==> src/rtl/call_stack_pkg.sv <==
// Shared return-address stack types: PC width and push/pop operation decode.
// Combinational helpers only; no state, no flow control.
package call_stack_pkg;

  localparam int PC_WIDTH = 10;

  typedef enum logic [1:0] {
    OP_NONE    = 2'd0,
    OP_PUSH    = 2'd1,
    OP_POP     = 2'd2,
    OP_REPLACE = 2'd3
  } stack_op_e;

  function automatic stack_op_e decode_op(input logic push, input logic pop);
    stack_op_e op;
    case ({push, pop})
      2'b10:   op = OP_PUSH;
      2'b01:   op = OP_POP;
      2'b11:   op = OP_REPLACE;
      default: op = OP_NONE;
    endcase
    return op;
  endfunction

endpackage

==> src/rtl/call_stack_if.sv <==
// Control/status bundle between control unit and return-address stack.
// Master drives push/pop/flush/enable; slave returns top entry and status.
interface call_stack_if #(
  parameter int ADDR_WIDTH = 10,
  parameter int DEPTH      = 16
);
  localparam int CW = $clog2(DEPTH + 1);

  logic                  enable;
  logic                  flush;
  logic                  push;
  logic                  pop;
  logic [ADDR_WIDTH-1:0] in_data;
  logic [ADDR_WIDTH-1:0] top_data;
  logic [CW-1:0]         count;
  logic                  empty;
  logic                  full;
  logic                  overflow;
  logic                  underflow;

  modport master (
    output enable, flush, push, pop, in_data,
    input  top_data, count, empty, full, overflow, underflow
  );

  modport slave (
    input  enable, flush, push, pop, in_data,
    output top_data, count, empty, full, overflow, underflow
  );
endinterface

==> src/rtl/call_stack_stack_regs.sv <==
// DEPTH x AW storage, one synchronous write port and one combinational read port.
// Zero read latency; no reset, no flow control.
module stack_regs #(
  parameter int AW    = 10,
  parameter int DEPTH = 16,
  parameter int IW    = $clog2(DEPTH)
) (
  input  logic          clk,
  input  logic          i_we,
  input  logic [IW-1:0] i_waddr,
  input  logic [AW-1:0] i_wdata,
  input  logic [IW-1:0] i_raddr,
  output logic [AW-1:0] o_rdata
);

  logic [AW-1:0] r_mem [DEPTH];

  always_ff @(posedge clk) begin
    if (i_we) r_mem[i_waddr] <= i_wdata;
  end

  assign o_rdata = r_mem[i_raddr];

endmodule

==> src/rtl/call_stack.sv <==
// Return-address stack with occupancy, full/empty, sticky overflow/underflow, replace-top and flush.
// top_data is combinational (zero latency); updates only on enabled clock edges, no backpressure.
module call_stack
  import call_stack_pkg::*;
#(
  parameter int ADDR_WIDTH = PC_WIDTH,
  parameter int DEPTH      = 16
) (
  input logic         clk,
  input logic         reset,
  call_stack_if.slave bus
);

  localparam int CW = $clog2(DEPTH + 1);
  localparam int IW = $clog2(DEPTH);

  logic [CW-1:0]         r_count;
  logic                  r_overflow;
  logic                  r_underflow;

  stack_op_e             w_op;
  logic                  w_empty;
  logic                  w_full;
  logic                  w_we;
  logic [IW-1:0]         w_top_idx;
  logic [IW-1:0]         w_waddr;
  logic [ADDR_WIDTH-1:0] w_rdata;

  assign w_op      = decode_op(bus.push, bus.pop);
  assign w_empty   = (r_count == '0);
  assign w_full    = (r_count == CW'(DEPTH));
  // Index is forced to 0 when empty so the read never leaves the array.
  assign w_top_idx = w_empty ? '0 : IW'(r_count - CW'(1));

  always_comb begin
    w_we    = 1'b0;
    w_waddr = IW'(r_count);
    if (bus.enable && !bus.flush) begin
      case (w_op)
        OP_PUSH: w_we = !w_full;
        OP_REPLACE: begin
          w_we    = 1'b1;
          w_waddr = w_top_idx;
        end
        default: ;
      endcase
    end
  end

  stack_regs #(
    .AW    (ADDR_WIDTH),
    .DEPTH (DEPTH),
    .IW    (IW)
  ) u_regs (
    .clk     (clk),
    .i_we    (w_we),
    .i_waddr (w_waddr),
    .i_wdata (bus.in_data),
    .i_raddr (w_top_idx),
    .o_rdata (w_rdata)
  );

  always_ff @(posedge clk or posedge reset) begin
    if (reset) begin
      r_count     <= '0;
      r_overflow  <= 1'b0;
      r_underflow <= 1'b0;
    end else if (bus.enable) begin
      if (bus.flush) begin
        r_count     <= '0;
        r_overflow  <= 1'b0;
        r_underflow <= 1'b0;
      end else begin
        case (w_op)
          OP_PUSH: begin
            if (w_full) r_overflow <= 1'b1;
            else        r_count    <= r_count + CW'(1);
          end
          OP_POP: begin
            if (w_empty) r_underflow <= 1'b1;
            else         r_count     <= r_count - CW'(1);
          end
          OP_REPLACE: begin
            // Replace on an empty stack degrades to a push but is still flagged.
            if (w_empty) begin
              r_count     <= CW'(1);
              r_underflow <= 1'b1;
            end
          end
          default: ;
        endcase
      end
    end
  end

  assign bus.count     = r_count;
  assign bus.empty     = w_empty;
  assign bus.full      = w_full;
  assign bus.overflow  = r_overflow;
  assign bus.underflow = r_underflow;
  assign bus.top_data  = w_empty ? '0 : w_rdata;

endmodule
==> src/flat_wrapper.sv <==
// flat-port wrapper written by rule: the top's interface ports become plain ports
module call_stack_flat import call_stack_pkg::*;
#(
  parameter int ADDR_WIDTH = PC_WIDTH,
  parameter int DEPTH      = 16
)
  (clk, reset, bus_enable, bus_flush, bus_push, bus_pop, bus_in_data, bus_top_data, bus_count, bus_empty, bus_full, bus_overflow, bus_underflow);
  call_stack_if #(.ADDR_WIDTH(ADDR_WIDTH), .DEPTH(DEPTH)) bus_i ();
  input logic clk;
  input logic reset;
  input wire logic [$bits(bus_i.enable)-1:0] bus_enable;
  input wire logic [$bits(bus_i.flush)-1:0] bus_flush;
  input wire logic [$bits(bus_i.push)-1:0] bus_push;
  input wire logic [$bits(bus_i.pop)-1:0] bus_pop;
  input wire logic [$bits(bus_i.in_data)-1:0] bus_in_data;
  output wire logic [$bits(bus_i.top_data)-1:0] bus_top_data;
  output wire logic [$bits(bus_i.count)-1:0] bus_count;
  output wire logic [$bits(bus_i.empty)-1:0] bus_empty;
  output wire logic [$bits(bus_i.full)-1:0] bus_full;
  output wire logic [$bits(bus_i.overflow)-1:0] bus_overflow;
  output wire logic [$bits(bus_i.underflow)-1:0] bus_underflow;
  assign bus_i.enable = bus_enable;
  assign bus_i.flush = bus_flush;
  assign bus_i.push = bus_push;
  assign bus_i.pop = bus_pop;
  assign bus_i.in_data = bus_in_data;
  assign bus_top_data = bus_i.top_data;
  assign bus_count = bus_i.count;
  assign bus_empty = bus_i.empty;
  assign bus_full = bus_i.full;
  assign bus_overflow = bus_i.overflow;
  assign bus_underflow = bus_i.underflow;
  call_stack #(.ADDR_WIDTH(ADDR_WIDTH), .DEPTH(DEPTH)) u_core (.clk(clk), .reset(reset), .bus(bus_i));
endmodule
==> config.mk <==
export PLATFORM = ihp-sg13g2
export DESIGN_NAME = call_stack_flat
export DESIGN_NICKNAME = d
export VERILOG_FILES = /design/src/rtl/call_stack_pkg.sv /design/src/rtl/call_stack_if.sv /design/src/rtl/call_stack_stack_regs.sv /design/src/rtl/call_stack.sv /design/src/flat_wrapper.sv
export SDC_FILE = /design/constraint.sdc
export NUM_CORES = 1
export LEC_CHECK = 0
export ABC_AREA = 1
export BUFFER_PORTS_ARGS = -buffer_cell sg13g2_buf_2
export CAP_MARGIN = 20
export CORE_MARGIN = 20
export CORE_UTILIZATION = 35
export DETAILED_ROUTE_END_ITERATION = 6
export GPL_TIMING_DRIVEN = 0
export PLACE_DENSITY_LB_ADDON = 0.12
export SLEW_MARGIN = 10
export SYNTH_ARGS = -nofsm -noshare
export SYNTH_HDL_FRONTEND = slang
export SYNTH_SLANG_ARGS = --single-unit
==> constraint.sdc <==
create_clock -name clk -period 1.5 [get_ports clk]
set_clock_uncertainty 0.05 [all_clocks]
set_input_delay 0.225 -clock clk [delete_from_list [all_inputs] [get_ports clk]]
set_output_delay 0.225 -clock clk [all_outputs]
set_load 0.01 [all_outputs]
==> impl_results.md, run 1 <==
- Final Cell Area: 0.0255 mm2
- Diodes inserted: 0
- Area grow syn2layout: 47.6%
- Startpoint Class: flip-flop
- DR WL Metal3: 24800 um
- Routed WL: 52800 um
- Die area: 0.0688 mm2
- Vias in the first global route: 9374
- Vias post-DR: 9407
- Critical path buffers and inverters: 7
- Worst-case clock buffer depth: 3
- DRC errors left: 0
- CP Capture Type: output pin
- CP max stage delay: 230 ps
- Setup-failing EPs final: 171
- Worst-Skew Late Latency: 370 ps
- 1st-pass router iterations: 4
- Max-slew headroom: 85.9%
- CTS H-tree depth: 5
- Critical path arrival: 1840 ps
- Slew @ Worst Pin: 354 ps
- Max Slew Vio Count: 0
- # IOs: 35
- Seq/Total Area, Yosys: 47.3%
- Total global routing track utilization: 9.74%
- Status: finished with violations
- Vias per cell: 5.78
- Max Cap Viol: 0
- CP Cell Sequence: nor2_2, nand4_1, buf_2, buf_8, buf_16, buf_4, buf_8, buf_16, nand3_1, nand3_1, nand3_1, nand2_2, nor2b_2, buf_2
- DRT antenna net count: 0
- Failing checks: max-fanout violations, negative setup slack
- IO buf count: 22
- Cells after Synth: 1210
- CP max-delay cell: dfrbpq_2
- Lkg Pwr: 1660 nW
- Drt wl/cell: 32.4 um
- Avg Inst Size Synth: 14.3 um2
- Peak VDD IR: 34.7 mV
- Detail Route Metal4 WL: 1760 um
- Pre-CTS setup slack: -891 ps
- Iteration-0 DRC count of the detailed router: 498
- Worst-path fanout max: 8
- Most Frequent Cell on Critical Path: nand3_1
- Share of layout cells above drive strength 1: 34.4%
- Setup CP Type: reg -> out
- Synthesized area: 0.0173 mm2
- Initial core utilization: 35.6%
- Area contributors post-synth: dfrbpq_1 47%, nand2_1 15%, nand3_1 14%
- Synth warnings: 1
- # clock sinks: 167
- Cell taking the most area after synthesis: dfrbpq_1
- Filler cell count: 2755
- Hold Path Class: in -> reg
- GPL Wtd Cong: 0.481
- CP delay by family, top: simple AND/OR/NAND/NOR gates
- DP Area: 0.0193 mm2
- Synth unique cells: 24
- Tapcells: 0
- Largest net degree at the start of global routing: 17
- DPL Wire Length: 39500 um
- #FFs+latches synth: 167
- Pins over their fanout limit: 1
- Root Driver: buf_8
- Slack of the critical path: -620 ps
- Final Critical Period: 2120 ps
- Die Y: 262 um
- Total power: 0.0250 W
- Period utilization: 141%
- WL Metal2: 26200 um
- Post-placement cell count: 1486
- CTS tree: done
- Most instantiated cells after synthesis: 352 x nand2_1, 267 x nand3_1, 167 x dfrbpq_1
- Hold Violations, Final: 0
- Post-layout util: 52.5%
- Commonest register cell after synthesis: dfrbpq_1
- Total CTS buffers: 49
- Final Net Count: 1639
- First-pass GRT wire length: 72900 um
- Worst Path Required: 1220 ps
- Most frequent cell after synthesis: nand2_1
- Grt total ovfl: 0
- Core area: 0.0486 mm2
- Clock transition at path regs: 30 ps
- Non-filler cells, final: 1628
- Initial antenna violation count: 0
- Share of the synthesized area in the top cell type: 47.3%
- Power per cell area: 980 mW/mm2
- Die Wd: 262 um
- Maximum clock rate: 0.472 GHz
- # rows: 58
- RSZ-0062 raised after global routing: true
## area by class of cell
type,instances,area (um2),area share [%]
Buffer,111,1980,7.76
Clock buffer,49,1500,5.89
Clock inverter,7,38.1,0.149
Inverter,27,172,0.675
Multi-Input combinational cell,899,8360,32.7
Sequential cell,167,8190,32.1
Tie cell,160,1160,4.55
Timing Repair Buffer,208,4120,16.2
## worst register-to-register path: stages, from the launching register on
cell,delay (ps)
dfrbpq_2,230
nor2_2,140
buf_2,120
nand3_1,110
nand2_2,80
buf_8,80
inv_4,20
o21ai_1,150
inv_2,70
buf_2,90
nor2_2,90
buf_8,130
nand2_2,70
buf_8,90
buf_16,80
nand2_2,40
nand2_2,40
## final timing paths
path	start	end	slack, ps	depth (start not counted)
hold / removal	bus_enable	u_core.bus.underflow$_DFFE_PP0P_	20	3
hold reg to reg	u_core.u_regs.r_mem[7][0]$_DFFE_PP_	u_core.u_regs.r_mem[7][0]$_DFFE_PP_	230	2
setup reg to reg	u_core.bus.count[0]$_DFFE_PP0P_	u_core.u_regs.r_mem[8][5]$_DFFE_PP_	-310	16
max in group asynchronous	reset	u_core.bus.count[0]$_DFFE_PP0P_	1210	2
min in group asynchronous	reset	u_core.bus.count[3]$_DFFE_PP0P_	170	2
setup / recovery	u_core.bus.count[0]$_DFFE_PP0P_	bus_top_data[6]	-620	14
## layer usage
| metal | share of wire, % | track usage [%] |
|---|---|---|
| Metal2 | 50 | 22.1 |
| Metal3 | 47 | 17.1 |
| Metal4 | 3.3 | 0.201 |
| Metal5 | 0.055 | 0.0850 |
## flip-flops by register name (all words and copies together), names as in the netlist
| signal | count |
|---|---|
| u_core.u_regs.r_mem | 160 |
| u_core.bus.overflow | 1 |
| u_core.bus.count | 5 |
| u_core.bus.underflow | 1 |
## power by group
| group | internal (W) | total [W] | switching [W] |
|---|---|---|---|
| clock | 0.00318 | 0.00476 | 0.00158 |
| sequential | 0.00763 | 0.00816 | 0.000527 |
| combinational | 0.00605 | 0.0121 | 0.00605 |
## layout by cell type, fill, tap and decap left out, drive strengths merged, types with 25 or more instances in the layout
master and count:
buf 364, o21ai 25, inv 34, nor2b 56, nand3 267, nand2 441, dfrbpq 167, nor2 31
a21oi 51, tiehi 160
## cells by family after synthesis
family / synth area share [%]
AOI/OAI and AO/OA: 4.27
xor gates and xnor gates: 0.0839
buffers and inverters: 8.13
DFF: 47.3
muxes: 0.420
other: 0.0420
and+or+nand+nor: 39.8
## metrics by stage
step	TNS [ps]	hold WS [ps]
3_3_place_gp	-46670	223
6_report	-47950	21.3
4_1_cts	-53980	3.20
3_5_place_dp	-75980	226
5_1_grt	-65840	1.86
2_1_floorplan	0	213
## repair_timing
item	4_1_cts	5_1_grt
resized for setup	318	297
setup buffers	31	61
setup endpoints to repair	177	177
pin swaps	47	99
hold endpoints to repair	3	1
hold buffers	4	1
Note: power is estimated with default switching activity, not from simulation.
==> run 2, diff against run 1 <==
Settings changed: CTS_CLUSTER_SIZE set to 8, SETUP_SLACK_MARGIN set to 0.1.
==> run 2 against run 1 <==
The run still ends with max-fanout violations, negative setup slack unresolved. Total power increased by 4.1%. Clock power about the same. First-iteration DRC count increased by 8.8%. Via count increased by 1.9%. Sequential power about the same. Critical endpoint is now u_core.u_regs.r_mem[0][9]$_DFFE_PP_.
==> impl_results.md, run 2 (synthesized netlist as in run 1, its figures left out) <==
- Status: finished with violations
- Failing checks: max-fanout violations, negative setup slack
- Final Critical Period: 2190 ps (+65.7 ps)
- Setup tns final: -105130 ps (-57180 ps)
- Vias post-DR: 9588 (+1.9%)
- Max reg flops: 160 (unchanged)
- Total CTS buffers: 49 (unchanged)
- Crit. Startpoint: u_core.bus.count[0]$_DFFE_PP0P_
- Area grow syn2layout: 54.6%
- DPL Wire Length: 39100 um (-1.1%)
- Cell-internal power: 0.0177 W (+4.8%)
- Flop pwr share: 31.3% (-1.3 points)
- # IOs: 35 (unchanged)
- Root Driver: buf_8
- Hold depth: 3 (unchanged)
- Worst-Skew Late Latency: 370 ps (about the same)
- Vias in the first global route: 9527 (+1.6%)
- Iteration-0 DRC count of the detailed router: 542 (+8.8%)
- Largest net degree at the start of global routing: 17 (unchanged)
- Worst-case clock buffer depth: 3 (unchanged)
- Routed WL: 54100 um (+2.5%)
- RSZ-0062 raised after global routing: true
- Max Slew Vio Count: 0 (unchanged)
- Grt total ovfl: 0 (unchanged)
- Worst Path Required: 1710 ps (+490 ps)
- Most common cell after layout, fill and taps aside: nand2_2
- Setup CP Type: reg -> reg
- Die Wd: 262 um (unchanged)
- Biggest register: u_core.u_regs.r_mem
- Worst-path fanout max: 8 (unchanged)
- # clock sinks: 167 (unchanged)
- Max-slew headroom: 86.5% (+0.61 points)
- Peak VDD IR: 57.7 mV (+66%)
- Drt wl/cell: 32.7 um (+0.96%)
- CTS H-tree depth: 5 (unchanged)
- 1st-pass router iterations: 5 (+1)
- Switching Fraction: 32.2% (-0.41 points)
- Pins over their fanout limit: 1 (unchanged)
- Capture point of the worst reg-to-reg path: u_core.u_regs.r_mem[0][9]$_DFFE_PP_
- IO buf count: 22 (unchanged)
- Hold Path Class: in -> reg
- Initial core utilization: 35.6% (unchanged)
- Total global routing track utilization: 10.1% (+0.34 points)
- Lkg Pwr: 1640 nW (-1.5%)
- Reg2reg path depth: 24 (+8)
- Clock transition at path regs: 30 ps (about the same)
- Comb power frac: 50.4% (+2.0 points)
- Hold Violations, Final: 0 (unchanged)
- Final Net Count: 1663 (+1.5%)
- Max Cap Viol: 0 (unchanged)
- Maximum clock rate: 0.458 GHz (-3.0%)
- First-pass GRT wire length: 75900 um (+4.1%)
- Start of the worst register-to-register path: u_core.bus.count[0]$_DFFE_PP0P_
- Reg2reg setup slack: -690 ps (-380 ps)
- Period utilization: 146% (+4.4 points)
- Setup-failing EPs final: 177 (+3.5%)
- CP Capture Type: flip-flop
- Commonest non-fill, non-tap cells in the layout: 275 x nand2_2, 267 x nand3_1, 166 x nand2_1, 163 x dfrbpq_1, 160 x tiehi
- Vias per cell: 5.80 (+0.38%)
- Post-layout util: 55.0% (+2.5 points)
- Initial antenna violation count: 0 (unchanged)
- CTS tree: done
- DRC errors left: 0 (unchanged)
- Critical path arrival: 2400 ps (+560 ps)
- Tapcells: 0 (unchanged)
- Startpoint Class: flip-flop
- Share of layout cells above drive strength 1: 37.7% (+3.3 points)
- Reported net switching power: 0.00839 W (+2.8%)
- HP Start: bus_pop
- Die Y: 262 um (unchanged)
- Core area: 0.0486 mm2 (unchanged)
- Power per cell area: 975 mW/mm2 (-0.57%)
- Hold EP: u_core.bus.underflow$_DFFE_PP0P_
- DRT antenna net count: 0 (unchanged)
- Die area: 0.0688 mm2 (unchanged)
- # rows: 58 (unchanged)
- Clock power share: 18.3% (-0.7 points)
- GPL Wtd Cong: 0.484 (+0.56%)
- Slack of the critical path: -685 ps (-65.7 ps)
- Diodes inserted: 0 (unchanged)
- Slew @ Worst Pin: 339 ps (-15.2 ps)
run 2: cell count changes in the layout (fill, tap and decap cells not counted), sizes merged:
cell  delta
buf     +25
run 2: worst max-delay path by stage:
stage	endpoint	slack, ps	depth (start not counted)
5_1_grt	u_core.bus.overflow$_DFFE_PP0P_	-800	22
4_1_cts	bus_top_data[0]	-630	14
3_5_place_dp	bus_top_data[7]	-830	15
6_report	u_core.u_regs.r_mem[0][9]$_DFFE_PP_	-690	24
2_1_floorplan	u_core.u_regs.r_mem[12][0]$_DFFE_PP_	100	13
3_3_place_gp	bus_top_data[4]	-590	10
run 2: cell type report:
cell class                      count  area, um2
Clock buffer                       50       1510
Timing Repair Buffer              227       4760
Fill cell                        2623      21900
Buffer                            116       2400
Clock inverter                      7       38.1
Sequential cell                   167       8190
Inverter                           27        165
Tie cell                          160       1160
Multi-Input combinational cell    899       8500
run 2: metal layers:
metal / global-route usage, % / wire length, um / vias to the layer above / share of wire, %
Metal3: 16.7 / 24100 / 305 / 45
Metal2: 24.1 / 27200 / 4471 / 50
Metal5: 0.0600 / 173 / - / 0.32
Metal1: - / - / 4801 / -
Metal4: 0.164 / 2600 / 11 / 4.8
run 2: critical path, cell delays in order (launching register included):
cell      delay [ps]
dfrbpq_2         190
buf_8             90
nor2_2           100
buf_1            100
buf_1             70
buf_1             80
buf_2             90
nand3_1          110
buf_1            100
buf_1             70
buf_1             60
buf_2             80
nor3_2            90
buf_1            100
nor2_2            50
nand3_1           50
buf_1             90
nor2_2            40
buf_8            110
buf_1             80
nand2_2           40
buf_8             80
buf_16            80
nand2_2           50
nand2_2           30
run 2: power groups by stage:
stage                     registers [W]  logic, W  clock network [W]
after floorplan                 0.00798   0.00459                  0
after global placement          0.00810   0.00714                  0
after detailed placement        0.00811   0.00772                  0
after CTS                       0.00811    0.0119            0.00480
after global routing            0.00825    0.0138            0.00500
final                           0.00817    0.0131            0.00476
run 2: timing repair:
item | in CTS | in global routing
setup buffers | 69 | 37
setup endpoints to repair | 177 | 178
hold buffers | 4 | 0
pin swaps | 70 | 57
endpoints found under the hold margin | 3 | 0
gates resized for setup | 492 | 183
run 2: metrics by stage:
stage | std cells | total power, W | hold WS, ps | area (um2) | worst slack (ps)
2_1_floorplan | 1369 | 0.0126 | 213 | 18500 | 103
3_3_place_gp | 1391 | 0.0152 | 224 | 18700 | -591
3_5_place_dp | 1486 | 0.0158 | 225 | 19400 | -832
4_1_cts | 1616 | 0.0248 | 0.518 | 25200 | -633
5_1_grt | 1653 | 0.0271 | 34.1 | 26700 | -798
6_report | 1653 | 0.0261 | 51.1 | 26700 | -685
==> run 3, diff against run 2 <==
--- a/constraint.sdc
+++ b/constraint.sdc
@@ -3,3 +3,3 @@
 set_input_delay 0.225 -clock clk [delete_from_list [all_inputs] [get_ports clk]]
 set_output_delay 0.225 -clock clk [all_outputs]
-set_load 0.01 [all_outputs]
+set_load 0.05 [all_outputs]
==> run 3 against run 2 <==
The flow still finishes with violations (max-fanout violations, negative setup slack). Via count decreased by 1.4%. Worst hold slack better by 28 ps. Total power up 1.5%. Count of clock-buffer cells in the layout unchanged. Register-to-register slack better by 80 ps. Final cell count increased by 0.30%. Wire length down 2.8%. Setup slack lost 5.9 ps. Clock power about the same. Fmax down 0.27%. Global-route usage fell by 0.14 points. Largest cell class unchanged.
==> impl_results.md, run 3 (synthesized netlist as in run 1, its figures left out) <==
- Status: finished with violations
- Failing checks: max-fanout violations, negative setup slack
- Largest net degree at the start of global routing: 17 (unchanged)
- # rows: 58 (unchanged)
- Period utilization: 146% (+0.39 points)
- Non-filler cells, final: 1658 (+0.30%)
- Die Wd: 262 um (unchanged)
- Share of layout cells above drive strength 1: 35.0% (-2.7 points)
- RSZ-0062 raised after global routing: true
- Vias post-DR: 9455 (-1.4%)
- Final Critical Period: 2190 ps (+5.87 ps)
- Most common cell after layout, fill and taps aside: nand3_1
- Hold Slack: 79.2 ps (+28.1 ps)
- Peak VDD IR: 29.1 mV (-50%)
- Slack of the critical path: -691 ps (-5.87 ps)
- IO buf count: 22 (unchanged)
- Lkg Pwr: 1630 nW (-0.25%)
- Crit. Startpoint: u_core.bus.count[0]$_DFFE_PP0P_
- Reg2reg setup slack: -610 ps (+80 ps)
- DRC errors left: 0 (unchanged)
- 1st-pass router iterations: 5 (unchanged)
- Final Net Count: 1668 (+0.30%)
- First-pass GRT wire length: 74500 um (-1.8%)
- Tapcells: 0 (unchanged)
- DPL Wire Length: 38700 um (-0.92%)
- Routed WL: 52500 um (-2.8%)
- Iteration-0 DRC count of the detailed router: 513 (-5.4%)
- Initial antenna violation count: 0 (unchanged)
- Setup-failing EPs final: 174 (-1.7%)
- Worst-Skew Late Latency: 390 ps (+20 ps)
- Total global routing track utilization: 9.94% (-0.14 points)
- Max reg flops: 160 (unchanged)
- Start of the worst register-to-register path: u_core.bus.count[0]$_DFFE_PP0P_
- Max-slew headroom: 87.7% (+1.2 points)
- Setup tns final: -86020 ps (+19110 ps)
- # IOs: 35 (unchanged)
- Worst-path fanout max: 8 (unchanged)
- Post-placement cell count: 1486 (unchanged)
- Grt total ovfl: 0 (unchanged)
- Die area: 0.0688 mm2 (unchanged)
- CP Cell Sequence: buf_8, nor2_2, nand4_1, buf_2, buf_8, buf_16, buf_8, buf_8, nand3_1, nand3_1, nand3_1, nand2_2, nor2_2, buf_8
- Total CTS buffers: 49 (unchanged)
- Area occupied by registers: 0.00819 mm2 (about the same)
- GPL Wtd Cong: 0.491 (+1.5%)
- Worst Path Required: 1220 ps (-490 ps)
- Capture point of the worst reg-to-reg path: u_core.bus.overflow$_DFFE_PP0P_
- Worst-case clock buffer depth: 3 (unchanged)
- Drt wl/cell: 31.7 um (-3.1%)
- CTS H-tree depth: 5 (unchanged)
- Filler cell count: 2733 (+4.2%)
- Critical path buffers and inverters: 7 (-8)
- Critical path depth: 14 (-42%)
- # clock sinks: 167 (unchanged)
- DP Area: 0.0199 mm2 (+2.8%)
- CTS tree: done
- Commonest non-fill, non-tap cells in the layout: 267 x nand3_1, 241 x nand2_2, 200 x nand2_1, 162 x dfrbpq_1, 160 x tiehi
- Core area: 0.0486 mm2 (unchanged)
- Power per cell area: 1010 mW/mm2 (+3.3%)
- Vias in the first global route: 9585 (+0.61%)
- Startpoint Class: flip-flop
- Most Frequent Cell on Critical Path: buf_8
- CP delay by family, top: simple AND/OR/NAND/NOR gates
- Diodes inserted: 0 (unchanged)
- Hold Path Class: in -> reg
- CP Capture Type: output pin
- Critical path endpoint: bus_top_data[0]
- Slew @ Worst Pin: 309 ps (-29.2 ps)
- Initial core utilization: 35.6% (unchanged)
- Reg2reg path depth: 21 (-13%)
- Biggest register: u_core.u_regs.r_mem
- CP max-delay cell: dfrbpq_2
- Vias per cell: 5.70 (-1.7%)
- CP max stage delay: 190 ps (about the same)
- Clock transition at path regs: 30 ps (about the same)
- Max Cap Viol: 0 (unchanged)
- DRT antenna net count: 0 (unchanged)
- Multi-input gate area: 0.00839 mm2 (-1.3%)
- Final Cell Area: 0.0262 mm2 (-1.8%)
- Hold Violations, Final: 0 (unchanged)
- Max Slew Vio Count: 0 (unchanged)
- Maximum clock rate: 0.456 GHz (-0.27%)
- Die Y: 262 um (unchanged)
- Area grow syn2layout: 51.8%
- Critical path arrival: 1920 ps (-480 ps)
- Root Driver: buf_8
- Setup CP Type: reg -> out
- Pins over their fanout limit: 1 (unchanged)
[run 3: layout make-up]
type / instances / area share, %
plain buffers: 116 / 8.31
clock buffers: 50 / 5.76
clock inverters: 7 / 0.145
inverters: 27 / 0.636
multi-input cells: 899 / 32.0
flip-flops and latches: 167 / 31.2
tie cells: 160 / 4.42
repair buffers: 232 / 17.5
[run 3: worst min-delay path: stages]
cell,delay (ps)
buf_2,100
a21oi_1,100
o21ai_1,60
[run 3: through the flow]
stage	worst slack [ps]	utilization, %	total power, W
final	-691	54.0	0.0264
after global routing	-862	54.0	0.0275
after CTS	-736	50.1	0.0254
after detailed placement	-864	41.0	0.0171
after global placement	-620	39.6	0.0165
after floorplan	-48.4	-	0.0139
[run 3: how the worst min path moves through the flow]
stage                                    startpoint                                    to  slack, ps  cells past startpoint
2_1_floorplan   u_core.u_regs.r_mem[7][0]$_DFFE_PP_   u_core.u_regs.r_mem[7][0]$_DFFE_PP_        210                      2
3_3_place_gp   u_core.u_regs.r_mem[13][0]$_DFFE_PP_  u_core.u_regs.r_mem[13][0]$_DFFE_PP_        220                      2
3_5_place_dp   u_core.u_regs.r_mem[14][0]$_DFFE_PP_  u_core.u_regs.r_mem[14][0]$_DFFE_PP_        230                      2
4_1_cts                                     bus_pop      u_core.bus.underflow$_DFFE_PP0P_          2                      3
5_1_grt                                     bus_pop       u_core.bus.count[0]$_DFFE_PP0P_         40                      3
6_report                                    bus_pop       u_core.bus.count[0]$_DFFE_PP0P_         80                      3
[run 3: where the power goes]
part	total [W]	switching [W]	internal [W]
logic	0.0135	0.00673	0.00678
clock network	0.00478	0.00159	0.00319
registers	0.00814	0.000509	0.00763
[run 3: per-layer routing]
layer   track usage [%]  vias to the layer above  wire length, um
Metal4            0.321                        8             1900
Metal3             16.6                      265            23900
Metal1                -                     4814                -
Metal5                0                        -               61
Metal2             23.6                     4368            26700
[run 3: repair_timing]
item / 4_1_cts / 5_1_grt
endpoints found under the hold margin: 3 / 5
resized for setup: 354 / 188
hold buffers: 3 / 3
pin swaps: 57 / 90
setup buffers: 62 / 47
setup endpoints to repair: 177 / 178
